`config.mk`:
```
export PLATFORM = asap7
export DESIGN_NAME = sync_timing_meas
export DESIGN_NICKNAME = d
export VERILOG_FILES = /design/src/rtl/sync_timing_meas.sv
export SDC_FILE = /design/constraint.sdc
export NUM_CORES = 1
export LEC_CHECK = 0
export BUFFER_PORTS_ARGS = -buffer_cell BUFx2_ASAP7_75t_R
export CAP_MARGIN = 20
export CORE_ASPECT_RATIO = 1.25
export CORE_MARGIN = 1
export CORE_UTILIZATION = 35
export CORNER = TC
export CTS_CLUSTER_DIAMETER = 40
export DETAILED_ROUTE_END_ITERATION = 7
export PLACE_DENSITY = 0.5
export SLEW_MARGIN = 20
export SYNTH_ARGS = -nofsm -noshare
export SYNTH_HDL_FRONTEND = slang
export SYNTH_SLANG_ARGS = --single-unit
```
`constraint.sdc`:
```
# times in ps, capacitances in fF
create_clock -name PCLK -period 801 [get_ports PCLK]
set_input_delay 200.25 -clock PCLK [delete_from_list [all_inputs] [get_ports PCLK]]
set_output_delay 200.25 -clock PCLK [all_outputs]
set_load 0.5 [all_outputs]
```
`src/rtl/sync_timing_meas.sv`:
```
// sync_timing_meas: measures line/frame timing of polarity-normalized
// (active-low) HSYNC/VSYNC, produces pixel/line coordinates, start strobes
// and a LOCKED flag once the timing has repeated for LOCK_FRAMES frames.
//
// Optional build macro: SYNC_MEAS_GLITCH_FILTER_EN
//   defined   -> 3-sample majority filter on each sync input (+2 cycles latency)
//   undefined -> single input register, no filtering
//
// Ports:
//   PCLK        pixel clock, rising edge
//   RESET_N     asynchronous active-low reset
//   HS_N, VS_N  normalized active-low sync pulses
//   X, Y        pixel count in line, line count in frame
//   LINE_START  one-cycle strobe per HS_N falling edge
//   FRAME_START one-cycle strobe per VS_N falling edge
//   H_TOTAL     cycles between the last two line starts
//   H_SYNC      width of the last HS_N low pulse
//   V_TOTAL     line starts in the last complete frame
//   LOCKED      timing stable for LOCK_FRAMES frames
module sync_timing_meas #(
    parameter int unsigned HW          = 12,
    parameter int unsigned VW          = 11,
    parameter int unsigned LOCK_FRAMES = 2
) (
    input  logic          PCLK,
    input  logic          RESET_N,
    input  logic          HS_N,
    input  logic          VS_N,
    output logic [HW-1:0] X,
    output logic [VW-1:0] Y,
    output logic          LINE_START,
    output logic          FRAME_START,
    output logic [HW-1:0] H_TOTAL,
    output logic [HW-1:0] H_SYNC,
    output logic [VW-1:0] V_TOTAL,
    output logic          LOCKED
);

    localparam int unsigned MW = 4;
    localparam logic [HW-1:0] H_MAX  = {HW{1'b1}};
    localparam logic [VW-1:0] V_MAX  = {VW{1'b1}};
    localparam logic [MW-1:0] M_MAX  = {MW{1'b1}};
    localparam logic [MW-1:0] M_LOCK = MW'(LOCK_FRAMES);

    typedef enum logic [1:0] {
        ST_IDLE,
        ST_ARMED,
        ST_MEASURE,
        ST_LOCKED
    } state_t;

    // ------------------------------------------------------------------
    // Input stage: s_* is the sampled sync, d_* its one-cycle delay
    // ------------------------------------------------------------------
    logic s_hs_q, s_hs_d, s_vs_q, s_vs_d;
    logic d_hs_q, d_hs_d, d_vs_q, d_vs_d;

`ifdef SYNC_MEAS_GLITCH_FILTER_EN
    logic [2:0] hs_sr_q, hs_sr_d, vs_sr_q, vs_sr_d;

    // 3-stage shift registers; s_* is the majority of the three samples
    always_comb begin
        hs_sr_d = {hs_sr_q[1:0], HS_N};
        vs_sr_d = {vs_sr_q[1:0], VS_N};
        s_hs_d  = (hs_sr_q[0] & hs_sr_q[1]) | (hs_sr_q[0] & hs_sr_q[2]) |
                  (hs_sr_q[1] & hs_sr_q[2]);
        s_vs_d  = (vs_sr_q[0] & vs_sr_q[1]) | (vs_sr_q[0] & vs_sr_q[2]) |
                  (vs_sr_q[1] & vs_sr_q[2]);
    end

    always_ff @(posedge PCLK or negedge RESET_N) begin
        if (!RESET_N) begin
            hs_sr_q <= 3'b111;
            vs_sr_q <= 3'b111;
        end else begin
            hs_sr_q <= hs_sr_d;
            vs_sr_q <= vs_sr_d;
        end
    end
`else
    always_comb begin
        s_hs_d = HS_N;
        s_vs_d = VS_N;
    end
`endif

    // Edge detection, registered so counters act one cycle after detection
    logic line_edge_q, line_edge_d, frame_edge_q, frame_edge_d;
    logic hs_rise_q, hs_rise_d, hs_low_q, hs_low_d;

    always_comb begin
        d_hs_d       = s_hs_q;
        d_vs_d       = s_vs_q;
        line_edge_d  = d_hs_q & ~s_hs_q;
        frame_edge_d = d_vs_q & ~s_vs_q;
        hs_rise_d    = ~d_hs_q & s_hs_q;
        hs_low_d     = ~d_hs_q;
    end

    // Sync samples reset to the idle (high) level so release creates no edge
    always_ff @(posedge PCLK or negedge RESET_N) begin
        if (!RESET_N) begin
            s_hs_q       <= 1'b1;
            s_vs_q       <= 1'b1;
            d_hs_q       <= 1'b1;
            d_vs_q       <= 1'b1;
            line_edge_q  <= 1'b0;
            frame_edge_q <= 1'b0;
            hs_rise_q    <= 1'b0;
            hs_low_q     <= 1'b0;
        end else begin
            s_hs_q       <= s_hs_d;
            s_vs_q       <= s_vs_d;
            d_hs_q       <= d_hs_d;
            d_vs_q       <= d_vs_d;
            line_edge_q  <= line_edge_d;
            frame_edge_q <= frame_edge_d;
            hs_rise_q    <= hs_rise_d;
            hs_low_q     <= hs_low_d;
        end
    end

    // ------------------------------------------------------------------
    // Measurement counters and lock FSM
    // ------------------------------------------------------------------
    state_t        state_q, state_d;
    logic [HW-1:0] hcnt_q, hcnt_d, scnt_q, scnt_d;
    logic [HW-1:0] h_total_q, h_total_d, h_sync_q, h_sync_d, ref_h_q, ref_h_d;
    logic [VW-1:0] lcnt_q, lcnt_d, v_total_q, v_total_d, ref_v_q, ref_v_d;
    logic [MW-1:0] mcnt_q, mcnt_d;
    logic          line_start_q, line_start_d, frame_start_q, frame_start_d;
    logic          h_valid_q, h_valid_d, hmis_q, hmis_d, sat_q, sat_d;
    logic          locked_q, locked_d;

    logic [HW-1:0] h_period, scnt_inc;
    logic [VW-1:0] lcnt_inc, v_new;
    logic [MW-1:0] mcnt_inc;
    logic          h_sat, hmis_eff, sat_eff, match;

    always_comb begin
        state_d       = state_q;
        hcnt_d        = hcnt_q;
        scnt_d        = scnt_q;
        h_total_d     = h_total_q;
        h_sync_d      = h_sync_q;
        ref_h_d       = ref_h_q;
        lcnt_d        = lcnt_q;
        v_total_d     = v_total_q;
        ref_v_d       = ref_v_q;
        mcnt_d        = mcnt_q;
        h_valid_d     = h_valid_q;
        hmis_d        = hmis_q;
        sat_d         = sat_q;
        line_start_d  = line_edge_q;
        frame_start_d = frame_edge_q;

        // Saturating increments; a saturated line period reports H_MAX
        h_period = (hcnt_q == H_MAX) ? H_MAX : hcnt_q + HW'(1);
        scnt_inc = (scnt_q == H_MAX) ? H_MAX : scnt_q + HW'(1);
        lcnt_inc = (lcnt_q == V_MAX) ? V_MAX : lcnt_q + VW'(1);
        mcnt_inc = (mcnt_q == M_MAX) ? M_MAX : mcnt_q + MW'(1);

        h_sat    = ~line_edge_q & (hcnt_q == H_MAX);
        // A line edge coincident with a frame edge belongs to the ending frame
        v_new    = line_edge_q ? lcnt_inc : lcnt_q;
        hmis_eff = hmis_q | (line_edge_q & h_valid_q & (h_period != h_total_q));
        sat_eff  = sat_q | h_sat;

        // Horizontal counter and line period
        if (line_edge_q) begin
            hcnt_d    = '0;
            h_total_d = h_period;
            h_valid_d = 1'b1;
        end else if (!h_sat) begin
            hcnt_d = hcnt_q + HW'(1);
        end
        if (h_sat) begin
            h_valid_d = 1'b0;
        end

        // Sync pulse width
        if (hs_rise_q) begin
            h_sync_d = scnt_inc;
            scnt_d   = '0;
        end else if (hs_low_q) begin
            scnt_d = scnt_inc;
        end

        // Line counter, frame totals and per-frame flags
        lcnt_d = v_new;
        hmis_d = hmis_eff;
        sat_d  = sat_eff;
        if (frame_edge_q) begin
            v_total_d = v_new;
            lcnt_d    = '0;
            hmis_d    = 1'b0;
            sat_d     = 1'b0;
        end

        match = (v_new == ref_v_q) && (h_total_d == ref_h_q) && !hmis_eff && !sat_eff;

        // Lock FSM; saturation overrides everything
        if (h_sat) begin
            state_d = ST_IDLE;
        end else if (frame_edge_q) begin
            case (state_q)
                ST_IDLE: state_d = ST_ARMED;
                ST_ARMED: begin
                    ref_h_d = h_total_d;
                    ref_v_d = v_new;
                    mcnt_d  = '0;
                    state_d = ST_MEASURE;
                end
                ST_MEASURE, ST_LOCKED: begin
                    if (match) begin
                        mcnt_d = mcnt_inc;
                        if (mcnt_inc >= M_LOCK) begin
                            state_d = ST_LOCKED;
                        end
                    end else begin
                        ref_h_d = h_total_d;
                        ref_v_d = v_new;
                        mcnt_d  = '0;
                        state_d = ST_MEASURE;
                    end
                end
                default: state_d = ST_IDLE;
            endcase
        end

        locked_d = (state_d == ST_LOCKED);
    end

    always_ff @(posedge PCLK or negedge RESET_N) begin
        if (!RESET_N) begin
            state_q       <= ST_IDLE;
            hcnt_q        <= '0;
            scnt_q        <= '0;
            h_total_q     <= '0;
            h_sync_q      <= '0;
            ref_h_q       <= '0;
            lcnt_q        <= '0;
            v_total_q     <= '0;
            ref_v_q       <= '0;
            mcnt_q        <= '0;
            h_valid_q     <= 1'b0;
            hmis_q        <= 1'b0;
            sat_q         <= 1'b0;
            line_start_q  <= 1'b0;
            frame_start_q <= 1'b0;
            locked_q      <= 1'b0;
        end else begin
            state_q       <= state_d;
            hcnt_q        <= hcnt_d;
            scnt_q        <= scnt_d;
            h_total_q     <= h_total_d;
            h_sync_q      <= h_sync_d;
            ref_h_q       <= ref_h_d;
            lcnt_q        <= lcnt_d;
            v_total_q     <= v_total_d;
            ref_v_q       <= ref_v_d;
            mcnt_q        <= mcnt_d;
            h_valid_q     <= h_valid_d;
            hmis_q        <= hmis_d;
            sat_q         <= sat_d;
            line_start_q  <= line_start_d;
            frame_start_q <= frame_start_d;
            locked_q      <= locked_d;
        end
    end

    assign X           = hcnt_q;
    assign Y           = lcnt_q;
    assign LINE_START  = line_start_q;
    assign FRAME_START = frame_start_q;
    assign H_TOTAL     = h_total_q;
    assign H_SYNC      = h_sync_q;
    assign V_TOTAL     = v_total_q;
    assign LOCKED      = locked_q;

endmodule

```
==> impl_results.md, run 1 <==
* Register area share after synthesis at 0.451
* Worst hold-check path type: reg2reg
* Final HPWL DP at 1530 um
* Leak Pwr at 77.3 nW
* Logic pwr share at 0.236
* Clock power frac at 0.407
* Fin crit period at 608 ps
* Worst-Skew Late Latency at 86 ps
* Unrepaired setup endpoints after global routing: no
* Net Sw Frac at 0.324
* ANT nets after route at 0
* Synth area leader: DFFASRHQNx1
* Synth top cells by count: DFFASRHQNx1 (113), INVx1 (83), OA21x2 (56)
* P_sw at ~0.15 mW
* CTS tree: built
* Global route overflow at 0
* Pint at 0.320 mW
* Die height at 20.4 um
* DR pass1 iterations at 4
* Fmax achieved at around 1600 MHz
* Total track usage at 0.0764
* Vias/cell at 6.86
* Critical Path Sink Type: flip-flop
* Ys async rst share at 1.00
* Max Cap Viol at 0
* Cells resized by post-CTS repair at 0
* Setup TNS at 0 ps
* Yosys warns at 1
* TritonCTS buffer count at 17
* Outcome: finished, final reports clean
* Register share of total power at 0.357
* Core area at 266 sq um
* Slew Limit Fails at 0
* Final Instance Area at 110 sq um
* Initial Util at 0.358
* # setup viols final at 0
* Clock tree buffer depth at 2
* Syn avg cell area at 0.146 sq um
* Power Dens Cells at 4290 nW/um^2
* Synthesized area at about 95 sq um
* Worst Tran Pin Value at 231 ps
* Die area at 342 sq um
* Diode count at 0
* CP Class: reg2reg
* DR WL/cell at 2.21 um
* Synth Flop Type: DFFASRHQNx1
* Worst Path Required at 865 ps
* Final nets at 812
* Critical-path maximum fanout at 47
* Worst Path Arrival at 671 ps
* # rows at 67
* Placed cell areas at 105 sq um
* H-tree depth at 4
* First-pass GRT wire length at approximately 3300 um
* Fin. Hold Viols at 0
* I/O Pins at between 60 and 70
* Largest net degree at the start of global routing at 67
* Iter 0 DRT Violations at approximately 140
* Routed wire length at ~2100 um
* Final worst-path cycle share at 0.759
* Tot Pwr at 0.474 mW
* Share of layout cells above drive strength 1 at 0.323
* Hold buffer count at CTS at 0
* Critical path launch point type: flip-flop
* Share of the synthesized area in the top cell type at 0.451
* Top-count cell post-synth: DFFASRHQNx1
* CTS clk-pin slew, worst paths at ~15 ps
* Top post-synthesis cells by area: DFFASRHQNx1 (45%), OA21x2 (6.0%), NAND2x1 (4.1%)
* Vias in the first global route at around 6100
* Setup Fix Bufs, Post-CTS at 0
* Buffers on Ports at 64
* Fin Clk Skew at 6.19 ps
* P&R area growth vs syn at 16.2%
* Clock sinks at 113
* Cells after Synth at 649
* Clock Tree Root: BUFx4
* DRC Markers at 0
* Worst vdd ir at 1.17 mV
* Die width at 16.7 um
* RePlAce Congestion at 0.560
* Seq cells post-synth at 113
* Post-synthesis cell type count at 42
* Via Count at 6553
* Slew HR at 0.278
==> power by group through the flow <==
stage                     combinational, mW  clock (mW)  sequential, mW
after CTS                             0.113       0.196           0.169
after floorplan                       0.100           0           0.162
after global routing                  0.118       0.201           0.171
final                                 0.112       0.193           0.169
after detailed placement              0.112           0           0.172
after global placement                0.112           0           0.172
==> worst paths after layout <==
kind / endpoint / slack [ps] / cells after the start / start
worst max register to register: ref_v_q[10] / 193 / 8 / X[0]
worst min-delay path: d_vs_q / 46 / 1 / d_vs_d
min in group asynchronous: V_TOTAL[7] / 153 / 1 / RESET_N
worst min register to register: d_vs_q / 46 / 1 / d_vs_d
worst max-delay path: ref_v_q[10] / 193 / 8 / X[0]
max in group asynchronous: d_hs_q / 509 / 2 / RESET_N
==> critical path, cell delays in order, from the launching register on <==
cell and delay [ps]:
DFFASRHQNx1 103, OR4x1 75, NOR3x1 79, OA22x2 50
XOR2x2 37, AND5x1 38, AND5x1 39, AO21x2 104
OA21x2 49
==> stage by stage <==
step | hold WS [ps] | worst slack [ps] | util | cells
2_1_floorplan | 49.0 | 342 | - | 761
5_1_grt | 47.7 | 177 | 0.416 | 955
6_report | 45.8 | 193 | 0.416 | 955
3_5_place_dp | 50.7 | 203 | 0.396 | 923
4_1_cts | 47.1 | 200 | 0.416 | 955
3_3_place_gp | 50.1 | 213 | 0.396 | 923
==> cell usage in the layout (no fill, tap or decap), types with 16 or more instances in the layout <==
cell type	count
AND2x2	27
AO21x1	25
BUFx10	19
BUFx2	64
DFFASRHQNx1	113
INVx1	83
NAND2x1	45
NOR2x1	24
OA211x2	16
OA21x2	56
OAI21x1	27
OR2x2	17
OR3x1	42
TIEHIx1	113
XOR2x2	17
==> cells by family after synthesis <==
logic type      synth area share
other cells             0.000460
xor+xnor                  0.0543
compound gates             0.205
buf+inv                   0.0778
simple gates               0.211
flops                      0.451
==> layout make-up <==
| class | count | area, sq um |
|---|---|---|
| clock buffer | 22 | 4.23 |
| sequential | 113 | 42.8 |
| multi-input combinational | 410 | 44.7 |
| clock inverter | 10 | 0.889 |
| timing repair buffer | 70 | 5.26 |
| tap | 134 | 3.91 |
| inverter | 83 | 3.63 |
| fill | 1371 | 155 |
| tie | 113 | 4.94 |
==> registers in the layout, summed over array words and instances, names as in the netlist, 2 cells and up <==
| signal | flops |
|---|---|
| state_q | 2 |
| ref_h_q | 12 |
| H_SYNC | 12 |
| scnt_q | 12 |
| X | 12 |
| ref_v_q | 11 |
| mcnt_q | 4 |
| H_TOTAL | 12 |
| V_TOTAL | 11 |
| Y | 11 |
==> layer usage <==
metal | track usage | routed length [um]
M7 | 0 | 0
M2 | 0.167 | 821
M4 | 0.0246 | 144
M6 | 0 | 0
M5 | 0.0190 | 45
M3 | 0.161 | 1100
Power figures use the tool's default switching activity.
==> run 2, diff against run 1 <==
--- a/config.mk
+++ b/config.mk
@@ -13,7 +13,7 @@
 export CORNER = TC
 export CTS_CLUSTER_DIAMETER = 40
 export DETAILED_ROUTE_END_ITERATION = 7
-export PLACE_DENSITY = 0.5
+export PLACE_DENSITY = 0.51
 export SLEW_MARGIN = 20
 export SYNTH_ARGS = -nofsm -noshare
 export SYNTH_HDL_FRONTEND = slang
==> constraint.sdc (replaced) <==
# times in ps, capacitances in fF
create_clock -name PCLK -period 553 [get_ports PCLK]
set_input_delay 138.25 -clock PCLK [delete_from_list [all_inputs] [get_ports PCLK]]
set_output_delay 138.25 -clock PCLK [all_outputs]
set_load 0.5 [all_outputs]
==> run 2 against run 1 <==
- non-clock buffer count grew 21
- register-to-register slack lost 160 ps
- first-iteration DRC count grew 37%
- fmax grew 17%
- worst hold slack gained 3.0 ps
- worst setup slack lost 160 ps
- cell count grew 2.1%
- clock skew shrank 0.77 ps
- global-route usage shrank 0.051 points
- critical endpoint is now ref_v_q[7]
- largest power group unchanged
- highest routed layer unchanged
==> impl_results.md, run 2 (synthesized netlist as in run 1, its figures left out) <==
* Core area at 266 sq um
* Die width at around 17 um
* Slew Limit Fails at 0
* Die height at 20.4 um
* CP Class: reg2reg
* Setup TNS at 0 ps
* Vias/cell at a little under 7
* Critical-path maximum fanout at 14
* Total track usage at 0.0759
* Fin. Hold Viols at 0
* Initial Util at 0.358
* DR pass1 iterations at 4
* CTS tree: built
* Layout Cells excl Fill at 975
* Wire length on M3 at 1060 um
* DR WL/cell at 2.16 um
* Worst-Skew Late Latency at 84 ps
* M2 wire length at 835 um
* Worst Path Required at 616 ps
* Worst hold-check path type: reg2reg
* Clock Tree Root: BUFx4
* Share of layout cells above drive strength 1 at 0.339
* CP cell instances: OR5x1 -> NOR3x1 -> BUFx3 -> OAI21x1 -> AND4x1 -> AND5x1 -> AND5x1 -> AO21x2 -> BUFx3 -> OA21x2
* Buffers on Ports at 64
* Final nets at 833
* Final worst-path cycle share at 0.940
* ANT nets after route at 0
* Post-Place Worst Slack at between 30 and 40 ps
* Setup Fix Bufs, Post-CTS at 0
* Worst Path Arrival at roughly 600 ps
* Diode count at 0
* Largest net degree at the start of global routing at 51
* Crit-path leading delay family: simple AND/OR/NAND/NOR gates
* Fmax achieved at 1920 MHz
* Clock tree buffer depth at 2
* Max stage delay on crit path at between 80 and 90 ps
* First-pass GRT wire length at 3260 um
* I/O Pins at 65
* Critical Path Sink Type: flip-flop
* Slew HR at 0.368
* Routed wire length at 2110 um
* # setup viols final at 0
* P&R area growth vs syn at 18.3%
* Buf/Inv on CP at 2
* RePlAce Congestion at between 0.5 and 0.6
* Iter 0 DRT Violations at 194
* Critical path launch point type: flip-flop
* TritonCTS buffer count at 17
* Worst Slack Setup Final at 33.0 ps
* R2R setup slack at 33 ps
* Die area at 342 sq um
* Leak Pwr at 81.2 nW
* Unrepaired setup endpoints after global routing: no
* H-tree depth at 4
* Cells resized by post-CTS repair at 0
* Max Cap Viol at 0
* Clock sinks at 113
* Fin crit period at 520 ps
* # rows at 67
* M4 wire len at 148 um
* CTS clk-pin slew, worst paths at 14 ps
* Worst Tran Pin Value at approximately 200 ps
* Power Dens Cells at 6130 nW/um^2
* Slowest cell on crit path: DFFASRHQNx1
* DRC Markers at 0
* Hold buffer count at CTS at 0
* Vias in the first global route at 6061
* Fin Clk Skew at ~5.4 ps
* Most frequent cells in the layout: DFFASRHQNx1 (113), TIEHIx1 (113), INVx1 (83), BUFx2 (63), OA21x2 (56)
* Worst vdd ir at 1.92 mV
* WHS at 48.8 ps
* Placed cell count at 944
* Outcome: finished, final reports clean
* Final HPWL DP at 1540 um
* Via Count at about 6600
* Global route overflow at 0
run 2: changes by cell type in the layout (fill, tap and decap cells not counted), sizes merged:
cell,previous run,this run
BUF,92,112
run 2: final timing paths:
path / endpoint / cells past startpoint / start
max reg2reg: ref_v_q[7] / 10 / line_edge_q
min: hs_low_q / 0 / d_hs_q
min in group asynchronous: ref_v_q[6] / 1 / RESET_N
min reg2reg: hs_low_q / 0 / d_hs_q
max: ref_v_q[7] / 10 / line_edge_q
max in group asynchronous: scnt_q[9] / 2 / RESET_N
run 2: layout make-up:
class                      count  area (sq um)
fill                        1372           153
inverter                      83          3.63
tap                          134          3.91
timing repair buffer          91          7.28
sequential                   113          42.8
tie                          113          4.94
multi-input combinational    410          44.7
clock buffer                  21          4.13
clock inverter                10         0.919
run 2: per-layer routing:
layer	vias up	part of all wire	track usage
M7	-	0	0
M6	0	0	0
M5	0	0.027	0.0211
M4	52	0.070	0.0221
M3	302	0.51	0.156
M2	3788	0.40	0.171
M1	2460	-	-
run 2: metrics by stage:
step / util / instance area, sq um / total power [mW]
CTS: 0.423 / 112 / 0.695
global placement: 0.404 / 107 / 0.417
detailed placement: 0.404 / 107 / 0.418
finish: 0.423 / 112 / 0.689
global route: 0.423 / 112 / 0.713
floorplan: - / 99.9 / 0.380
run 2: where the power goes:
group / internal, mW / switching (mW)
logic: 0.0919 / 0.0850
clock network: 0.163 / 0.112
registers: 0.211 / 0.0257
==> run 3, diff against run 2 <==
--- a/config.mk
+++ b/config.mk
@@ -5,7 +5,7 @@
 export SDC_FILE = /design/constraint.sdc
 export NUM_CORES = 1
 export LEC_CHECK = 0
-export BUFFER_PORTS_ARGS = -buffer_cell BUFx2_ASAP7_75t_R
+export BUFFER_PORTS_ARGS = -buffer_cell BUFx3_ASAP7_75t_R
 export CAP_MARGIN = 20
 export CORE_ASPECT_RATIO = 1.25
 export CORE_MARGIN = 1
@@ -14,6 +14,7 @@
 export CTS_CLUSTER_DIAMETER = 40
 export DETAILED_ROUTE_END_ITERATION = 7
 export PLACE_DENSITY = 0.51
+export RECOVER_POWER = 100
 export SLEW_MARGIN = 20
 export SYNTH_ARGS = -nofsm -noshare
 export SYNTH_HDL_FRONTEND = slang
==> run 3 against run 2 <==
- the flow now finishes with violations (slew limit)
- wire length increased by 1.2%
- cell area decreased by 0.25%
- largest cell class unchanged
- non-clock buffer count shrank 3
- combinational power barely moved
- sequential share of layout area grew 0.094 points
==> impl_results.md, run 3 (synthesized netlist as in run 1, its figures left out) <==
* Final Util at 0.422
* CTS clk-pin slew, worst paths at around 16 ps
* Placed cell count at 941
* FF-to-FF End: ref_h_q[0]
* First-pass GRT wire length at 3310 um
* Buffers on Ports at 64
* Iter 0 DRT Violations at 151
* Final nets at 830
* Worst-Skew Late Latency at between 80 and 90 ps
* Fin crit period at around 510 ps
* Post-Place Worst Slack at 49.5 ps
* Routed wire length at 2130 um
* Clock sinks at 113
* Most used cell along the critical path: AND5x1
* Filler Cell Count at approximately 1400
* CP Class: reg2reg
* Max Cap Viol at 0
* Placed cell areas at 108 sq um
* Slew Limit Fails at 25
* Vias/cell at 6.84
* R2R setup slack at 40 ps
* Share of layout cells above drive strength 1 at 0.336
* # rows at 67
* Die area at 342 sq um
* Fin Clk Skew at 5.71 ps
* CTS tree: built
* Worst Hold Path EP: d_vs_q
* Worst Slack Setup Final at 40.3 ps
* # setup viols final at 0
* Via Count at 6655
* Die height at 20.4 um
* Clock Tree Root: BUFx4
* Max stage delay on crit path at 81 ps
* WHS at about 51 ps
* Final Instance Area at 112 sq um
* Buf/Inv on CP at 2
* Setup TNS at 0 ps
* Critical Path Sink Type: flip-flop
* Core area at ~270 sq um
* H-tree depth at 4
* P&R area growth vs syn at 18.0%
* Worst hold-check path type: reg2reg
* Die width at 16.7 um
* Global route overflow at 0
* Depth of the most critical reg-to-reg path at 10
* ANT nets after route at 0
* WP depth at 10
* CP cell instances: OR4x1 -> BUFx2 -> OR3x1 -> AO221x1 -> NAND3x1 -> AND5x1 -> AND5x1 -> AO21x2 -> BUFx3 -> OA21x2
* Total track usage at 0.0775
* Vias in the first global route at 6147
* Failing checks: slew limit
* Area of the multi-input gates at 44.7 sq um
* Layout Cells excl Fill at 973
* Setup Fix Bufs, Post-CTS at 0
* Power Dens Cells at 6110 nW/um^2
* RePlAce Congestion at 0.591
* Leak Pwr at 79.4 nW
* Fmax achieved at 1950 MHz
* Slew HR at -0.0432
* Unrepaired setup endpoints after global routing: no
* TritonCTS buffer count at 17
* Register Area at 42.8 sq um
* Critical-path maximum fanout at 20
* Largest net degree at the start of global routing at 59
* DR WL/cell at 2.19 um
* Fin. Hold Viols at 0
* Critical path launch point type: flip-flop
* Most frequent cells in the layout: DFFASRHQNx1 (113), TIEHIx1 (113), INVx1 (83), BUFx2 (76), OA21x2 (56)
* Worst Tran Pin Value at 334 ps
* Final worst-path cycle share at 0.927
* Hold buffer count at CTS at 0
* Final HPWL DP at between 1500 and 2000 um
* Initial Util at 0.358
* Clock tree buffer depth at 2
* Worst vdd ir at between 1.5 and 2 mV
* DRC Markers at 0
* Crit-path leading delay family: simple AND/OR/NAND/NOR gates
* Diode count at 0
* Worst r2r src: X[5]
* I/O Pins at 65
* Worst Path Arrival at 577 ps
* Hold Path Depth at 1
* Hold Path Origin: d_vs_d
* Outcome: finished, violations left
* Tot Pwr at between 0.6 and 0.7 mW
* Worst Path Required at 617 ps
* Cells resized by post-CTS repair at 0
* DR pass1 iterations at 4
* Slowest cell on crit path: DFFASRHQNx1
## run 3: worst max path at each step
stage | start | to | slack [ps]
CTS | line_edge_q | LOCKED | 48
detailed placement | Y[0] | LOCKED | 49
global route | line_edge_q | LOCKED | 27
finish | X[5] | ref_h_q[0] | 40
floorplan | X[5] | LOCKED | 94
global placement | line_edge_q | LOCKED | 59
## run 3: layout make-up
class,instances,area share
Timing Repair Buffer,88,0.0593
Tap cell,134,0.0349
Tie cell,113,0.0441
Clock inverter,13,0.0148
Clock buffer,19,0.0334
Multi-Input combinational cell,410,0.399
Sequential cell,113,0.382
Inverter,83,0.0324
## run 3: power breakdown
group / internal [mW] / switching, mW / total [mW]
Combinational: 0.0905 / 0.0840 / 0.175
Clock: 0.152 / 0.121 / 0.273
Sequential: 0.211 / 0.0263 / 0.237
Total: 0.454 / 0.231 / 0.685
## run 3: per-layer routing
layer	up-vias	track usage	wire length (um)	share of wire
M1	2456	-	-	-
M2	3870	0.172	842	0.39
M3	274	0.162	1100	0.52
M4	55	0.0216	130	0.061
M5	0	0.0221	53	0.025
M6	0	0	0	0
M7	-	0	0	0
